File: src/rtl/lcd_sync_rx.sv
// lcd_sync_rx: LCD parallel video receiver; raw NCLK/HD/VD/DEN/RGB in, per-pixel Columna/Fila/PIX_* out, frame size, lock and error status.
module lcd_sync_rx #(
  parameter int EXP_H_ACTIVE = 800,
  parameter int EXP_V_ACTIVE = 480,
  parameter int LOCK_FRAMES  = 2
) (
  input  logic        CLK,
  input  logic        RST,
  input  logic        NCLK,
  input  logic        HD,
  input  logic        VD,
  input  logic        DEN,
  input  logic [7:0]  R,
  input  logic [7:0]  G,
  input  logic [7:0]  B,
  output logic        PIX_VALID,
  output logic [10:0] Columna,
  output logic [9:0]  Fila,
  output logic [7:0]  PIX_R,
  output logic [7:0]  PIX_G,
  output logic [7:0]  PIX_B,
  output logic        FRAME_START,
  output logic        LOCKED,
  output logic        ERR,
  output logic [10:0] H_ACTIVE,
  output logic [9:0]  V_ACTIVE
);
  typedef enum logic [1:0] {ST_SEARCH, ST_MEASURE, ST_LOCKED} state_t;
  state_t state_q, state_d;
  logic nclk_s1_q, nclk_s2_q, hd_s1_q, vd_s1_q, den_s1_q, prev_hd_q, prev_vd_q;
  logic [23:0] rgb_s1_q, rgb_o_q, rgb_o_d;
  logic [10:0] col_q, col_d, ref_q, ref_d, col_o_q, col_o_d, h_q, h_d;
  logic [9:0] row_q, row_d, row_o_q, row_o_d, v_q, v_d;
  logic [3:0] cnt_q, cnt_d;
  logic had_q, had_d, bad_q, bad_d, pix_q, pix_d, fs_q, fs_d, err_q, err_d;
  logic strobe, hd_fall, vd_fall, good, active;
  always_comb begin
    strobe = nclk_s1_q & ~nclk_s2_q;
    hd_fall = strobe & prev_hd_q & ~hd_s1_q;
    vd_fall = strobe & prev_vd_q & ~vd_s1_q;
    active = state_q != ST_SEARCH;
    state_d = state_q;
    cnt_d = cnt_q;
    col_d = col_q;
    row_d = row_q;
    ref_d = ref_q;
    had_d = had_q;
    bad_d = bad_q;
    h_d = h_q;
    v_d = v_q;
    col_o_d = col_o_q;
    row_o_d = row_o_q;
    rgb_o_d = rgb_o_q;
    pix_d = 1'b0;
    fs_d = 1'b0;
    err_d = 1'b0;
    // A VD fall without its own HD fall still closes the open line, so one close covers both cases
    if ((hd_fall | vd_fall) & had_q) begin
      ref_d = (ref_q == 11'd0) ? col_q : ref_q;
      bad_d = bad_q | ((ref_q != 11'd0) & (col_q != ref_q));
      row_d = (row_q == 10'h3ff) ? row_q : row_q + 10'd1;
    end
    if (hd_fall | vd_fall) begin
      col_d = '0;
      had_d = 1'b0;
    end
    good = ~bad_d & (ref_d == 11'(EXP_H_ACTIVE)) & (row_d == 10'(EXP_V_ACTIVE));
    if (vd_fall) begin
      fs_d = 1'b1;
      h_d = active ? ref_d : h_q;
      v_d = active ? row_d : v_q;
      case (state_q)
        ST_SEARCH: begin
          state_d = ST_MEASURE;
          cnt_d = '0;
        end
        ST_MEASURE: begin
          cnt_d = good ? cnt_q + 4'd1 : 4'd0;
          state_d = (good && (cnt_q + 4'd1 == 4'(LOCK_FRAMES))) ? ST_LOCKED : ST_MEASURE;
        end
        default: if (!good) begin
          state_d = ST_MEASURE;
          cnt_d = '0;
          err_d = 1'b1;
        end
      endcase
      row_d = '0;
      ref_d = '0;
      bad_d = 1'b0;
    end
    if (strobe & den_s1_q) begin
      had_d = 1'b1;
      if (col_d == 11'h7ff) begin
        bad_d = 1'b1;
        err_d = err_d | active;
      end else begin
        pix_d = active;
        col_o_d = active ? col_d : col_o_q;
        row_o_d = active ? row_d : row_o_q;
        rgb_o_d = active ? rgb_s1_q : rgb_o_q;
        col_d = col_d + 11'd1;
      end
    end
  end
  always_ff @(posedge CLK) begin
    if (RST) begin
      nclk_s1_q <= 1'b0;
      nclk_s2_q <= 1'b0;
      hd_s1_q <= 1'b0;
      vd_s1_q <= 1'b0;
      den_s1_q <= 1'b0;
      rgb_s1_q <= '0;
      prev_hd_q <= 1'b1;
      prev_vd_q <= 1'b1;
      state_q <= ST_SEARCH;
      cnt_q <= '0;
      col_q <= '0;
      row_q <= '0;
      ref_q <= '0;
      had_q <= 1'b0;
      bad_q <= 1'b0;
      h_q <= '0;
      v_q <= '0;
      col_o_q <= '0;
      row_o_q <= '0;
      rgb_o_q <= '0;
      pix_q <= 1'b0;
      fs_q <= 1'b0;
      err_q <= 1'b0;
    end else begin
      nclk_s1_q <= NCLK;
      nclk_s2_q <= nclk_s1_q;
      hd_s1_q <= HD;
      vd_s1_q <= VD;
      den_s1_q <= DEN;
      rgb_s1_q <= {R, G, B};
      prev_hd_q <= strobe ? hd_s1_q : prev_hd_q;
      prev_vd_q <= strobe ? vd_s1_q : prev_vd_q;
      state_q <= state_d;
      cnt_q <= cnt_d;
      col_q <= col_d;
      row_q <= row_d;
      ref_q <= ref_d;
      had_q <= had_d;
      bad_q <= bad_d;
      h_q <= h_d;
      v_q <= v_d;
      col_o_q <= col_o_d;
      row_o_q <= row_o_d;
      rgb_o_q <= rgb_o_d;
      pix_q <= pix_d;
      fs_q <= fs_d;
      err_q <= err_d;
    end
  end
  assign PIX_VALID = pix_q;
  assign Columna = col_o_q;
  assign Fila = row_o_q;
  assign {PIX_R, PIX_G, PIX_B} = rgb_o_q;
  assign FRAME_START = fs_q;
  assign LOCKED = state_q == ST_LOCKED;
  assign ERR = err_q;
  assign H_ACTIVE = h_q;
  assign V_ACTIVE = v_q;
endmodule
File: config.mk
export PLATFORM = ihp-sg13g2
export DESIGN_NAME = lcd_sync_rx
export DESIGN_NICKNAME = d
export VERILOG_FILES = /design/src/rtl/lcd_sync_rx.sv
export SDC_FILE = /design/constraint.sdc
export NUM_CORES = 1
export LEC_CHECK = 0
export BUFFER_PORTS_ARGS = -buffer_cell sg13g2_buf_2
export CAP_MARGIN = 25
export CORE_ASPECT_RATIO = 1.4
export CORE_MARGIN = 22
export CORE_UTILIZATION = 55
export CTS_CLUSTER_SIZE = 6
export DETAILED_ROUTE_END_ITERATION = 7
export PLACE_DENSITY = 0.77
export SLEW_MARGIN = 10
export SYNTH_ARGS = -nofsm -noshare
export SYNTH_HDL_FRONTEND = slang
export SYNTH_SLANG_ARGS = --single-unit
File: constraint.sdc
create_clock -name CLK -period 1.6 [get_ports CLK]
set_input_delay 0.16 -clock CLK [delete_from_list [all_inputs] [get_ports CLK]]
set_output_delay 0.16 -clock CLK [all_outputs]
set_load 0.05 [all_outputs]
# Word level (Yosys, flattened, before mapping)
# Index checks and enable logic that the tools add are counted.
# word_totals
reg_bits	140
in_bits	30
# op_classes
n_addsub	3
eq_ne	9
n_mux	26
bitwise	19
reduce_logical	12
# op_table
operator	count
$mux W11	5
$mux W10	3
$mux W1	12
$add A11 B1 Y11 const B	1
$eq A11 B10 Y1 const B	1
$eq A11 B11 Y1 const B	1
$logic_not A11 Y1	1
$ne A11 B11 Y1	1
$reduce_bool A11 Y1	1
$add A10 B1 Y10 const B	1
$and A1 B1 Y1	10
$eq A10 B10 Y1 const B	1
$eq A10 B9 Y1 const B	1
$mux W4	2
$pmux W4 S2	1
$not A1 Y1	6
$add A4 B1 Y4 const B	1
$eq A4 B2 Y1 const B	1
$mux W2	2
$pmux W2 S2	1
$reduce_and A2 Y1	2
$reduce_bool A2 Y1	2
$reduce_or A2 Y1	2
$ne A3 B1 Y1 const B	1
7 further kinds	9

# Logic depth before layout (Yosys ltp)
# Gate-level depths: netlist of run 1.
# depth
word_depth	16
mapped_depth	11
depth_no_buf	7

# Worst setup path after synthesis of run 1
# Ideal clock, no wire load.
# synth_path
kind	reg2reg
start	register nclk_s1_q
end	register cnt_q[2]
setup_ns	0.124
arrival_time_ns	1.284
required_ns	1.476
setup_slack_ns	0.192
stages_incl_launch_ff	9
path_buffers	1
synth_period_minus_slack_ns	1.408
path_cell_list	dfrbpq_1 nand3b_1 a21oi_2 buf_8 nand4_1 a221oi_1 and4_2 nand3_1 a21oi_2
# synth_via
elab_chain_len	11
# synth_rtl
element	line_no	source
from (decl)	30	logic nclk_s1_q, nclk_s2_q, hd_s1_q, vd_s1_q, den_s1_q, prev_hd_q, prev_vd_q;
from (signal assigned)	107	nclk_s1_q <= 1'b0;
from (signal assigned)	131	nclk_s1_q <= NCLK;
$and A1 B1 Y1 *	38	strobe = nclk_s1_q & ~nclk_s2_q;
$and A1 B1 Y1, on equally long branches (2 in series)	39, 40	
$or A1 B1 Y1	58	if ((hd_fall | vd_fall) & had_q) begin
$and A1 B1 Y1	58	
$mux W11 / $mux W1 (equally long branches)	58	
$eq A11 B10 Y1 / $not A1 Y1 (equally long branches)	67	good = ~bad_d & (ref_d == 11'(EXP_H_ACTIVE)) & (row_d == 10'(EXP_V_ACTIVE));
$and A1 B1 Y1 (2 in series)	67	
$mux W4 / $ne A3 B1 Y1 (equally long branches)	n/a	
$pmux W4 S2 / $reduce_and A2 Y1 (equally long branches)	n/a	
to (signal assigned)	140	cnt_q <= cnt_d;
to (decl)	34	logic [3:0] cnt_q, cnt_d;
# Every way passes the cells marked *; elsewhere a longest branch is shown, timed or not.
# A chain may end at the register's enable or synchronous reset.

# Worst setup path in the final report of run 1
# layout_path
start	register col_q[1]
end	register col_o_q[0] (netlist: Columna[0])
# layout_via
elab_chain_len	4
# layout_rtl
element	line_no	source
from (decl)	32	logic [10:0] col_q, col_d, ref_q, ref_d, col_o_q, col_o_d, h_q, h_d;
from (signal assigned)	141	col_q <= col_d;
$mux W11	63	if (hd_fall | vd_fall) begin
$eq A11 B11 Y1	93	if (col_d == 11'h7ff) begin
$not A1 Y1 (no line)	n/a	
$reduce_and A3 Y1 (no line)	n/a	
to (signal assigned)	148	col_o_q <= col_o_d;
to (decl)	32	
# Every way passes these cells.

==> summary.txt, run 1 <==
Logic synthesis
  – Yosys reg bits: 140
  – Post-synthesis average cell area: 17.5 µm²
  – Seq/Total Area, Yosys: 0.577
  – Yosys cell types: 37
  – Top_reg_cell synth: dfrbpq_1
  – Synth Cell Area: 11900 µm²
  – YS warnings: 1
  – Mapped Cells: 680

Clock network
  – Num CTS Buffers: 49
  – CTS tree: built
  – H-tree levels: 5
  – Root Buffer: buf_8
  – Clock transition at path regs: 0.02 ns
  – Insertion delay of the later-clocked pin in the worst-skew pair: 0.37 ns
  – Clk sinks: 140
  – Clock Tree Buf Depth: 3

Worst setup path
  – R2R cell count: 9
  – Worst reg2reg startpoint: col_q[1]$_SDFF_PP0_
  – Critical path's top delay family: simple AND/OR/NAND/NOR gates
  – Cells along the critical path: nand4_1, nor3_2, nand4_1, o21ai_1, or2_2, buf_2, buf_2, nand2_1, a21oi_1
  – Crit path launch type: register
  – Worst setup startpoint: col_q[1]$_SDFF_PP0_
  – Critical path endpoint: Columna[0]$_SDFFE_PP0P_
  – Delay of the slowest critical-path stage: 0.20 ns
  – Worst EP required: 1.83 ns
  – Worst Path Buf+Inv: 2
  – Crit path arrival time: 1.77 ns
  – Crit Path Category: register to register
  – Worst reg2reg endpoint: Columna[0]$_SDFFE_PP0P_
  – R2r setup slk: 0.07 ns
  – Crit path depth: 9
  – Slowest-stage cell, CP: dfrbpq_2
  – Worst Setup End Kind: register
  – Critical Path Fanout Max: 6

Power and ir drop
  – Leakage power: 434 nW
  – P per Cell Area: 579 nW/µm²
  – Peak VDD IR: 10900 µV

Routing
  – TritonRoute pass-1 iters: 5
  – DRC Markers: 0
  – Routed Wire Length: 24500 µm
  – Vias per cell: 5.47
  – WL/cell: 23.6 µm
  – Vias: 5692
  – DRT antenna net count: 0
  – Starting DRT DRC Count: 303

Global route
  – Initial antenna violation count: 0
  – Total GRT Usage: 0.0903
  – First-pass GRT wire length: 38300 µm
  – Vias in the first global route: 5709
  – Largest net degree at the start of global routing: 17
  – Total congestion overflow: 0

Placement
  – Worst slack, placed: 0.0188 ns
  – GP Congestion: 0.580
  – Area after DPL: 13800 µm²
  – Input/output buffers: 99
  – HPWL after DPL: 17600 µm

Final layout
  – Ant. Diodes: 0
  – Filler instances: 857
  – Area Overhead vs Synth: 35.1%
  – Post-Layout Inst Area: 16100 µm²
  – Layout Nets: 1060
  – Share of layout cells above drive strength 1: 0.192

Floorplan
  – Die area: 36700 µm²
  – TAP cells: 0
  – Core Region: 21100 µm²
  – Top Ports: 100
  – Overall die width: 168 µm
  – Starting density of the core: 0.565
  – Die Span Y: 218 µm
  – Row count: 45

STA
  – Slew Viols, Final: 0
  – Final hold viol count: 0
  – Clk_skew: 0.0122 ns
  – Worst-margin pin slew: 0.316 ns
  – Final critical-path share of the clock period: 0.957
  – Fin Setup TNS: 0 ns
  – Max-fanout violation count: 1
  – Peak Freq: 0.653 GHz
  – Final Hold Slack: 0.276 ns
  – Tmin final: 1.53 ns
  – Worst slew margin: 0.874
  – Final setup fails: 0
  – Final worst setup slack: 0.0683 ns
  – RSZ-0062 raised after global routing: yes

Run status
  – Failing checks: fanout limit
  – Status: complete, but fails checks

Min path
  – Worst hold path class: register to register

Run
  – Max Cap Viol: 0
## worst register-to-register path: cells and delay by family (launching register included)
family	cells	stage delay, ns
DFF	1	0.20
and+or+nand+nor	5	0.70
AOI/OAI and AO/OA	2	0.27
buffers and inverters	2	0.22
## what timing repair did
action	in CTS	in global routing
endpoints found under the hold margin	29	0
hold buffers	29	0
pin swaps	0	6
setup buffers	0	9
endpoints found under the setup margin	2	57
gates resized for setup	1	25
## worst min-delay path by stage
stage / cells after the start / slack, ns / from / end
6_report: 2 / 0.28 / rgb_s1_q[7]$_SDFF_PP0_ / rgb_o_q[7]$_SDFFE_PP0P_
5_1_grt: 2 / 0.29 / rgb_s1_q[17]$_SDFF_PP0_ / rgb_o_q[17]$_SDFFE_PP0P_
4_1_cts: 2 / 0.28 / rgb_s1_q[7]$_SDFF_PP0_ / rgb_o_q[7]$_SDFFE_PP0P_
3_5_place_dp: 2 / 0.27 / rgb_s1_q[7]$_SDFF_PP0_ / rgb_o_q[7]$_SDFFE_PP0P_
3_3_place_gp: 2 / 0.27 / rgb_s1_q[14]$_SDFF_PP0_ / rgb_o_q[14]$_SDFFE_PP0P_
2_1_floorplan: 1 / 0.25 / DEN / den_s1_q$_SDFF_PP0_
## state kept, by name, indices dropped and copies added (netlist names)
register and count:
nclk_s2_q 1, FRAME_START 1, den_s1_q 1, row_q 10
rgb_o_q 24, col_q 11, hd_s1_q 1, state_q 2
H_ACTIVE 11, prev_vd_q 1, prev_hd_q 1, ERR 1
had_q 1, nclk_s1_q 1, Fila 10, ref_q 11
Columna 11, vd_s1_q 1, PIX_VALID 1, rgb_s1_q 24
cnt_q 4, bad_q 1, V_ACTIVE 10
## power breakdown
group / internal, mW / total, mW / switching (mW)
combinational: 0.106 / 0.254 / 0.148
sequential: 4.79 / 4.80 / 0.0138
clock: 2.98 / 4.24 / 1.26
## Yosys cell counts (7+ instances only)
master	instances	area, µm²
o21ai_1	17	154
nand2_1	95	689
buf_1	32	232
and2_1	11	99.8
xor2_1	17	247
nor3_1	19	172
nand2b_1	7	63.5
a21o_1	7	88.9
buf_4	8	116
a21oi_1	85	771
inv_1	12	65.3
buf_2	11	99.8
nor2b_1	32	290
nand4_1	10	109
dfrbpq_1	140	6860
nor2_1	72	523
nand3_1	38	345
nor4_1	11	120
## through the flow
stage                      util  instances  power, mW
after floorplan               -        819       4.97
after global placement    0.655        941       5.03
after detailed placement  0.655        941       5.03
after CTS                 0.753       1031       9.31
after global routing      0.763       1040       9.54
final                     0.763       1040       9.30
## layout by cell type, fill, tap and decap left out, types with 2 or more instances in the layout
cell and n:
nand4_1 10, xor2_1 17, a21oi_1 84, dfrbpq_1 138, nor2_1 72, xnor2_1 6
nor3_1 17, o21ai_1 17, a21oi_2 4, nand2b_1 7, nor4_2 9, nand3_1 38
buf_16 16, nand3b_1 4, dlygate4sd3_1 29, or2_1 4, and4_1 5, a22oi_1 4
buf_8 35, dfrbpq_2 2, inv_1 24, nand2b_2 3, and2_1 11, a221oi_1 4
buf_4 5, nand2_1 95, a21o_1 6, nor4_1 4, or3_1 5, buf_1 64
tiehi 140, buf_2 118, nor2b_1 32, nor3_2 3, and3_1 2
## logic make-up (layout without fill, tap and decap cells)
logic type,after synthesis,after routing,synth area share
buffers and inverters,70,291,0.0589
other,1,140,0.000610
XOR/XNOR,23,23,0.0281
AND/OR/NAND/NOR,325,325,0.237
AO/OA/AOI/OAI,120,120,0.0975
multiplexers,1,1,0.00153
flip-flops,140,140,0.577
## metal layers
metal / vias up / wire length [µm] / track usage
Metal1: 2977 / - / -
Metal2: 2495 / 13600 / 0.247
Metal3: 218 / 9570 / 0.125
Metal5: - / 15 / 0
Metal4: 2 / 1270 / 0.00380
## layout make-up
class	count	area, µm²	share of cell area
Sequential cell	140	6860	0.427
Multi-Input combinational cell	469	4430	0.275
Timing Repair Buffer	218	2130	0.132
Clock buffer	49	1500	0.0936
Tie cell	140	1020	0.0632
Clock inverter	12	65.3	0.00407
Inverter	12	65.3	0.00407
Power figures use the tool's default switching activity.
==> run 2, diff against run 1 <==
--- a/config.mk
+++ b/config.mk
@@ -12,7 +12,7 @@
 export CORE_UTILIZATION = 55
 export CTS_CLUSTER_SIZE = 6
 export DETAILED_ROUTE_END_ITERATION = 7
-export PLACE_DENSITY = 0.77
+export PLACE_DENSITY_LB_ADDON = 0.3
 export SLEW_MARGIN = 10
 export SYNTH_ARGS = -nofsm -noshare
 export SYNTH_HDL_FRONTEND = slang
==> summary.txt, run 2 (synthesized netlist as in run 1, its figures left out) <==
Clock network
  – Num CTS Buffers: 49 (unchanged)
  – Root Buffer: buf_8 (unchanged)
  – Clock Tree Buf Depth: 3 (unchanged)
  – Insertion delay of the later-clocked pin in the worst-skew pair: 0.37 ns (about the same)
  – H-tree levels: 5 (unchanged)
  – Clock transition at path regs: 0.03 ns (was 0.02 ns)
  – CTS tree: built (unchanged)
  – Clk sinks: 140 (unchanged)

Floorplan
  – Top Ports: 100 (unchanged)
  – Die Span Y: 218 µm (unchanged)
  – Starting density of the core: 0.565 (unchanged)
  – Core Region: 21100 µm² (unchanged)
  – Overall die width: 168 µm (unchanged)
  – Row count: 45 (unchanged)
  – TAP cells: 0 (unchanged)
  – Die area: 36700 µm² (unchanged)

Placement
  – Dpl cells: 935 (was 941)
  – Input/output buffers: 99 (unchanged)
  – GP Congestion: 0.570 (was 0.580)
  – Worst slack, placed: -0.0174 ns (was 0.0188 ns)
  – HPWL after DPL: 18100 µm (was 17600 µm)

Routing
  – WL/cell: 24.7 µm (was 23.6 µm)
  – Routed Wire Length: 25700 µm (was 24500 µm)
  – DRC Markers: 0 (unchanged)
  – Vias per cell: 5.63 (was 5.47)
  – DRT antenna net count: 0 (unchanged)
  – TritonRoute pass-1 iters: 5 (unchanged)
  – Vias: 5865 (was 5692)
  – Starting DRT DRC Count: 296 (was 303)

Worst setup path
  – Cells along the critical path: nand3b_1, a21oi_2, buf_8, buf_2, buf_1, nand4_1, xor2_1, nand2_1, nand3_1, a21oi_1 (was nand4_1, nor3_2, nand4_1, o21ai_1, or2_2, buf_2, buf_2, nand2_1, a21oi_1)
  – Crit Path Category: register to register (unchanged)
  – Slowest-stage cell, CP: dfrbpq_2 (unchanged)
  – Worst EP required: 1.83 ns (about the same)
  – Critical Path Fanout Max: 5 (was 6)
  – Crit path arrival time: 1.80 ns (was 1.77 ns)
  – Crit path launch type: register (unchanged)
  – Worst Setup End Kind: register (unchanged)
  – Delay of the slowest critical-path stage: 0.21 ns (was 0.20 ns)

Run status
  – Failing checks: fanout limit (unchanged)
  – Status: complete, but fails checks (unchanged)

Final layout
  – Layout Nets: 1061 (was 1060)
  – Top flop regs: rgb_o_q (24), rgb_s1_q (24) (unchanged)
  – Share of layout cells above drive strength 1: 0.189 (was 0.192)
  – Area Overhead vs Synth: 35.1% (unchanged)
  – Ant. Diodes: 0 (unchanged)
  – Most common cell after layout, fill and taps aside: tiehi (unchanged)
  – Fin cells: 1041 (was 1040)
  – Most frequent cells in the layout: tiehi, dfrbpq_1, buf_2 (unchanged)

Global route
  – Total congestion overflow: 0 (unchanged)
  – Vias in the first global route: 5773 (was 5709)
  – Initial antenna violation count: 0 (unchanged)
  – Largest net degree at the start of global routing: 17 (unchanged)
  – First-pass GRT wire length: 39600 µm (was 38300 µm)
  – Total GRT Usage: 0.0940 (was 0.0903)

Min path
  – Worst hold path class: register to register (unchanged)

Power and ir drop
  – Clk network pwr share: 0.458 (was 0.456)
  – Peak VDD IR: 10000 µV (was 10900 µV)
  – P_sw: 1.46 mW (was 1.42 mW)
  – Switching share of power: 0.156 (was 0.153)
  – Leakage power: 440 nW (was 434 nW)
  – Combinational share of power: 0.028 (was 0.027)
  – Power Internal: 7.88 mW (about the same)
  – Seq pwr share: 0.515 (was 0.516)
  – P per Cell Area: 581 nW/µm² (was 579 nW/µm²)
  – Power, Total: 9.33 mW (was 9.30 mW)

STA
  – Final critical-path share of the clock period: 0.976 (was 0.957)
  – Slew Viols, Final: 0 (unchanged)
  – Final setup fails: 0 (unchanged)
  – Clk_skew: 0.0120 ns (was 0.0122 ns)
  – Max-fanout violation count: 1 (unchanged)
  – RSZ-0062 raised after global routing: yes (unchanged)
  – Tmin final: 1.56 ns (was 1.53 ns)
  – Worst slew margin: 0.899 (was 0.874)
  – Final hold viol count: 0 (unchanged)
  – Peak Freq: 0.640 GHz (was 0.653 GHz)
  – Final worst setup slack: 0.0376 ns (was 0.0683 ns)
  – Worst-margin pin slew: 0.252 ns (was 0.316 ns)

Run
  – Max Cap Viol: 0 (unchanged)
run 2: cell count changes in the layout (fill, tap and decap cells not counted), moves of 4 or more:
cell and change:
buf_1 +6, nor4_2 -4, a21oi_2 +5, buf_2 -6, nor4_1 +4, a21oi_1 -5
run 2: path summary, 6_finish.rpt:
check                                               end  slack [ns]                   start  cells past startpoint
worst max-delay path               Fila[7]$_SDFFE_PP0P_        0.04    nclk_s1_q$_SDFF_PP0_                     10
worst min-delay path            rgb_o_q[7]$_SDFFE_PP0P_        0.28  rgb_s1_q[7]$_SDFF_PP0_                      2
worst max register to register     Fila[7]$_SDFFE_PP0P_        0.04    nclk_s1_q$_SDFF_PP0_                     10
worst min register to register  rgb_o_q[7]$_SDFFE_PP0P_        0.28  rgb_s1_q[7]$_SDFF_PP0_                      2
run 2: power by group through the flow:
stage	combinational [mW]	sequential (mW)	clock [mW]
after floorplan	0.127	4.84	0
after global placement	0.191	4.84	0
after detailed placement	0.196	4.84	0
after CTS	0.240	4.80	4.27
after global routing	0.285	4.80	4.47
final	0.261	4.80	4.27
run 2: what timing repair did:
action,4_1_cts,5_1_grt
endpoints found under the hold margin,32,0
setup buffers,2,15
endpoints found under the setup margin,6,54
gates cloned,0,0
pin swaps,1,14
resized for setup,1,22
hold buffers,29,0
run 2: through the flow:
stage	setup TNS (ns)	cell area [µm²]	util	hold WS [ns]
5_1_grt	-0.216	16100	0.763	0.275
2_1_floorplan	0	12900	-	0.250
4_1_cts	0	15800	0.752	0.278
3_5_place_dp	-0.0467	13800	0.655	0.271
3_3_place_gp	0	13800	0.655	0.265
6_report	0	16100	0.763	0.281
run 2: routing by layer:
layer	GRT usage	up-vias	wire length, µm
Metal1	-	2975	-
Metal2	0.261	2660	14500
Metal5	0	-	0
Metal3	0.128	228	9900
Metal4	0.00171	2	1320
run 2: layout make-up:
cell class	instances	area, µm²
multi-input cells	469	4400
repair buffers	219	2150
flip-flops and latches	140	6870
clock buffers	49	1500
fillers	846	5000
inverters	12	65.3
tie cells	140	1020
clock inverters	12	65.3
run 2: critical path, delay by kind of cell, from the launching register on:
family          cells  cell delay (ns)
simple gates        4             0.47
buf+inv             3             0.31
compound gates      2             0.26
flops               1             0.21
xor+xnor            1             0.15
==> run 3, diff against run 2 <==
--- a/config.mk
+++ b/config.mk
@@ -9,7 +9,7 @@
 export CAP_MARGIN = 25
 export CORE_ASPECT_RATIO = 1.4
 export CORE_MARGIN = 22
-export CORE_UTILIZATION = 55
+export CORE_UTILIZATION = 50
 export CTS_CLUSTER_SIZE = 6
 export DETAILED_ROUTE_END_ITERATION = 7
 export PLACE_DENSITY_LB_ADDON = 0.3
==> summary.txt, run 3 (synthesized netlist as in run 1, its figures left out) <==
Floorplan
  – TAP cells: 0 (unchanged)
  – Row count: 48 (was 45)
  – Overall die width: 174 µm (was 168 µm)
  – Top Ports: 100 (unchanged)
  – Core Region: 23600 µm² (was 21100 µm²)
  – Die area: 39500 µm² (was 36700 µm²)
  – Starting density of the core: 0.504 (was 0.565)
  – Die Span Y: 226 µm (was 218 µm)

Clock network
  – Insertion delay of the later-clocked pin in the worst-skew pair: 0.37 ns (about the same)
  – H-tree levels: 5 (unchanged)
  – CTS tree: built (unchanged)
  – Root Buffer: buf_8 (unchanged)
  – Num CTS Buffers: 49 (unchanged)
  – Clk sinks: 140 (unchanged)
  – Clock Tree Buf Depth: 3 (unchanged)
  – Clock transition at path regs: 0.03 ns (about the same)

Final layout
  – Area Overhead vs Synth: 35.0% (was 35.1%)
  – Layout Nets: 1060 (was 1061)
  – Top flop regs: rgb_o_q (24), rgb_s1_q (24) (unchanged)
  – Ant. Diodes: 0 (unchanged)
  – Most common cell after layout, fill and taps aside: tiehi (unchanged)
  – Share of layout cells above drive strength 1: 0.187 (was 0.189)
  – Most frequent cells in the layout: tiehi, dfrbpq_1, buf_2 (unchanged)

Run
  – Max Cap Viol: 0 (unchanged)

Global route
  – Initial antenna violation count: 0 (unchanged)
  – Total GRT Usage: 0.0814 (was 0.0940)
  – Vias in the first global route: 5513 (was 5773)
  – First-pass GRT wire length: 36900 µm (was 39600 µm)
  – Largest net degree at the start of global routing: 17 (unchanged)
  – Total congestion overflow: 0 (unchanged)

STA
  – Peak Freq: 0.669 GHz (was 0.640 GHz)
  – Fin Setup TNS: 0 ns (unchanged)
  – Worst slew margin: 0.896 (was 0.899)
  – Final critical-path share of the clock period: 0.934 (was 0.976)
  – Worst-margin pin slew: 0.260 ns (was 0.252 ns)
  – Slew Viols, Final: 0 (unchanged)
  – Final Hold Slack: 0.277 ns (was 0.281 ns)
  – Final hold viol count: 0 (unchanged)
  – Clk_skew: 0.00786 ns (was 0.0120 ns)
  – Max-fanout violation count: 1 (unchanged)
  – Final setup fails: 0 (unchanged)
  – Tmin final: 1.49 ns (was 1.56 ns)

Worst setup path
  – Critical path's top delay family: simple AND/OR/NAND/NOR gates (unchanged)
  – Worst reg2reg endpoint: cnt_q[1]$_SDFFE_PP0P_ (was Fila[7]$_SDFFE_PP0P_)
  – Slowest-stage cell, CP: dfrbpq_1 (was dfrbpq_2)
  – Worst Setup End Kind: register (unchanged)
  – Worst setup startpoint: ref_q[3]$_SDFF_PP0_ (was nclk_s1_q$_SDFF_PP0_)
  – Worst Path Buf+Inv: 2 (was 3)
  – Crit Path Category: register to register (unchanged)
  – Cells along the critical path: nor4_2, buf_2, and3_2, nand3_1, and2_2, nor4_2, buf_2, nand3b_1, a21oi_1 (was nand3b_1, a21oi_2, buf_8, buf_2, buf_1, nand4_1, xor2_1, nand2_1, nand3_1, a21oi_1)
  – Crit path launch type: register (unchanged)
  – R2r setup slk: 0.11 ns (was 0.04 ns)
  – Worst EP required: 1.84 ns (was 1.83 ns)
  – R2R cell count: 9 (was 10)
  – Delay of the slowest critical-path stage: 0.22 ns (was 0.21 ns)
  – Worst reg2reg startpoint: ref_q[3]$_SDFF_PP0_ (was nclk_s1_q$_SDFF_PP0_)
  – Crit path arrival time: 1.73 ns (was 1.80 ns)
  – Critical Path Fanout Max: 4 (was 5)

Routing
  – Routed Wire Length: 23300 µm (was 25700 µm)
  – Starting DRT DRC Count: 214 (was 296)
  – TritonRoute pass-1 iters: 5 (unchanged)
  – Vias per cell: 5.32 (was 5.63)
  – Vias: 5531 (was 5865)
  – DRT antenna net count: 0 (unchanged)
  – DRC Markers: 0 (unchanged)
  – WL/cell: 22.4 µm (was 24.7 µm)

Placement
  – GP Congestion: 0.540 (was 0.570)
  – Input/output buffers: 99 (unchanged)
  – HPWL after DPL: 17400 µm (was 18100 µm)

Min path
  – Worst hold start: rgb_s1_q[10]$_SDFF_PP0_ (was rgb_s1_q[7]$_SDFF_PP0_)
  – Worst hold path depth: 2 (unchanged)
  – Worst hold path class: register to register (unchanged)
  – Hold EP: rgb_o_q[10]$_SDFFE_PP0P_ (was rgb_o_q[7]$_SDFFE_PP0P_)

Run status
  – Status: complete, but fails checks (unchanged)
  – Failing checks: fanout limit (unchanged)

Power and ir drop
  – Leakage power: 585 nW (was 440 nW)
  – Peak VDD IR: 12300 µV (was 10000 µV)
  – P per Cell Area: 579 nW/µm² (was 581 nW/µm²)
## run 3: cell types whose count changed in the layout (fill, tap and decap cells not counted), sizes merged
cell / before / now
buf: 239 / 238
## run 3: where the power goes
group | internal, mW | total [mW] | switching (mW)
combinational | 0.108 | 0.252 | 0.144
clock | 2.98 | 4.25 | 1.26
sequential | 4.79 | 4.80 | 0.0123
## run 3: worst register-to-register path, delay by kind of cell (launching register included)
| family | cells | stage delay, ns |
|---|---|---|
| AO/OA/AOI/OAI | 1 | 0.09 |
| buffers and inverters | 2 | 0.24 |
| flip-flops | 1 | 0.22 |
| AND/OR/NAND/NOR | 6 | 0.81 |
## run 3: repair_timing
action | 4_1_cts | 5_1_grt
gates resized for setup | 0 | 17
hold endpoints to repair | 30 | 0
endpoints found under the setup margin | 0 | 44
setup buffers | 0 | 8
hold buffers | 29 | 0
## run 3: through the flow
| stage | setup WS (ns) | util | total power [mW] | cell area, µm² | cells |
|---|---|---|---|---|---|
| 2_1_floorplan | 0.192 | - | 4.97 | 12900 | 819 |
| 3_3_place_gp | 0.0512 | 0.588 | 5.03 | 13900 | 942 |
| 3_5_place_dp | 0.0507 | 0.588 | 5.04 | 13900 | 942 |
| 4_1_cts | 0.0152 | 0.675 | 9.33 | 15900 | 1032 |
| 5_1_grt | -0.0165 | 0.680 | 9.54 | 16100 | 1040 |
| 6_report | 0.106 | 0.680 | 9.30 | 16100 | 1040 |
## run 3: area by class of cell
class	count	area [µm²]
inverter	12	65.3
clock buffer	49	1500
tie	140	1020
multi-input combinational	469	4380
timing repair buffer	218	2160
fill	1114	7550
sequential	140	6870
clock inverter	12	65.3
## run 3: metal layers
layer	vias up	GRT usage	wire length [µm]
Metal4	0	0.000810	873
Metal5	-	0	0
Metal1	2961	-	-
Metal2	2436	0.225	13400
Metal3	134	0.113	9100
## run 3: worst max path at each step
stage | to | depth (start not counted)
detailed placement | cnt_q[1]$_SDFFE_PP0P_ | 7
finish | cnt_q[1]$_SDFFE_PP0P_ | 9
floorplan | cnt_q[2]$_SDFFE_PP0P_ | 8
CTS | cnt_q[1]$_SDFFE_PP0P_ | 7
global route | cnt_q[0]$_SDFFE_PP0P_ | 7
global placement | cnt_q[1]$_SDFFE_PP0P_ | 7
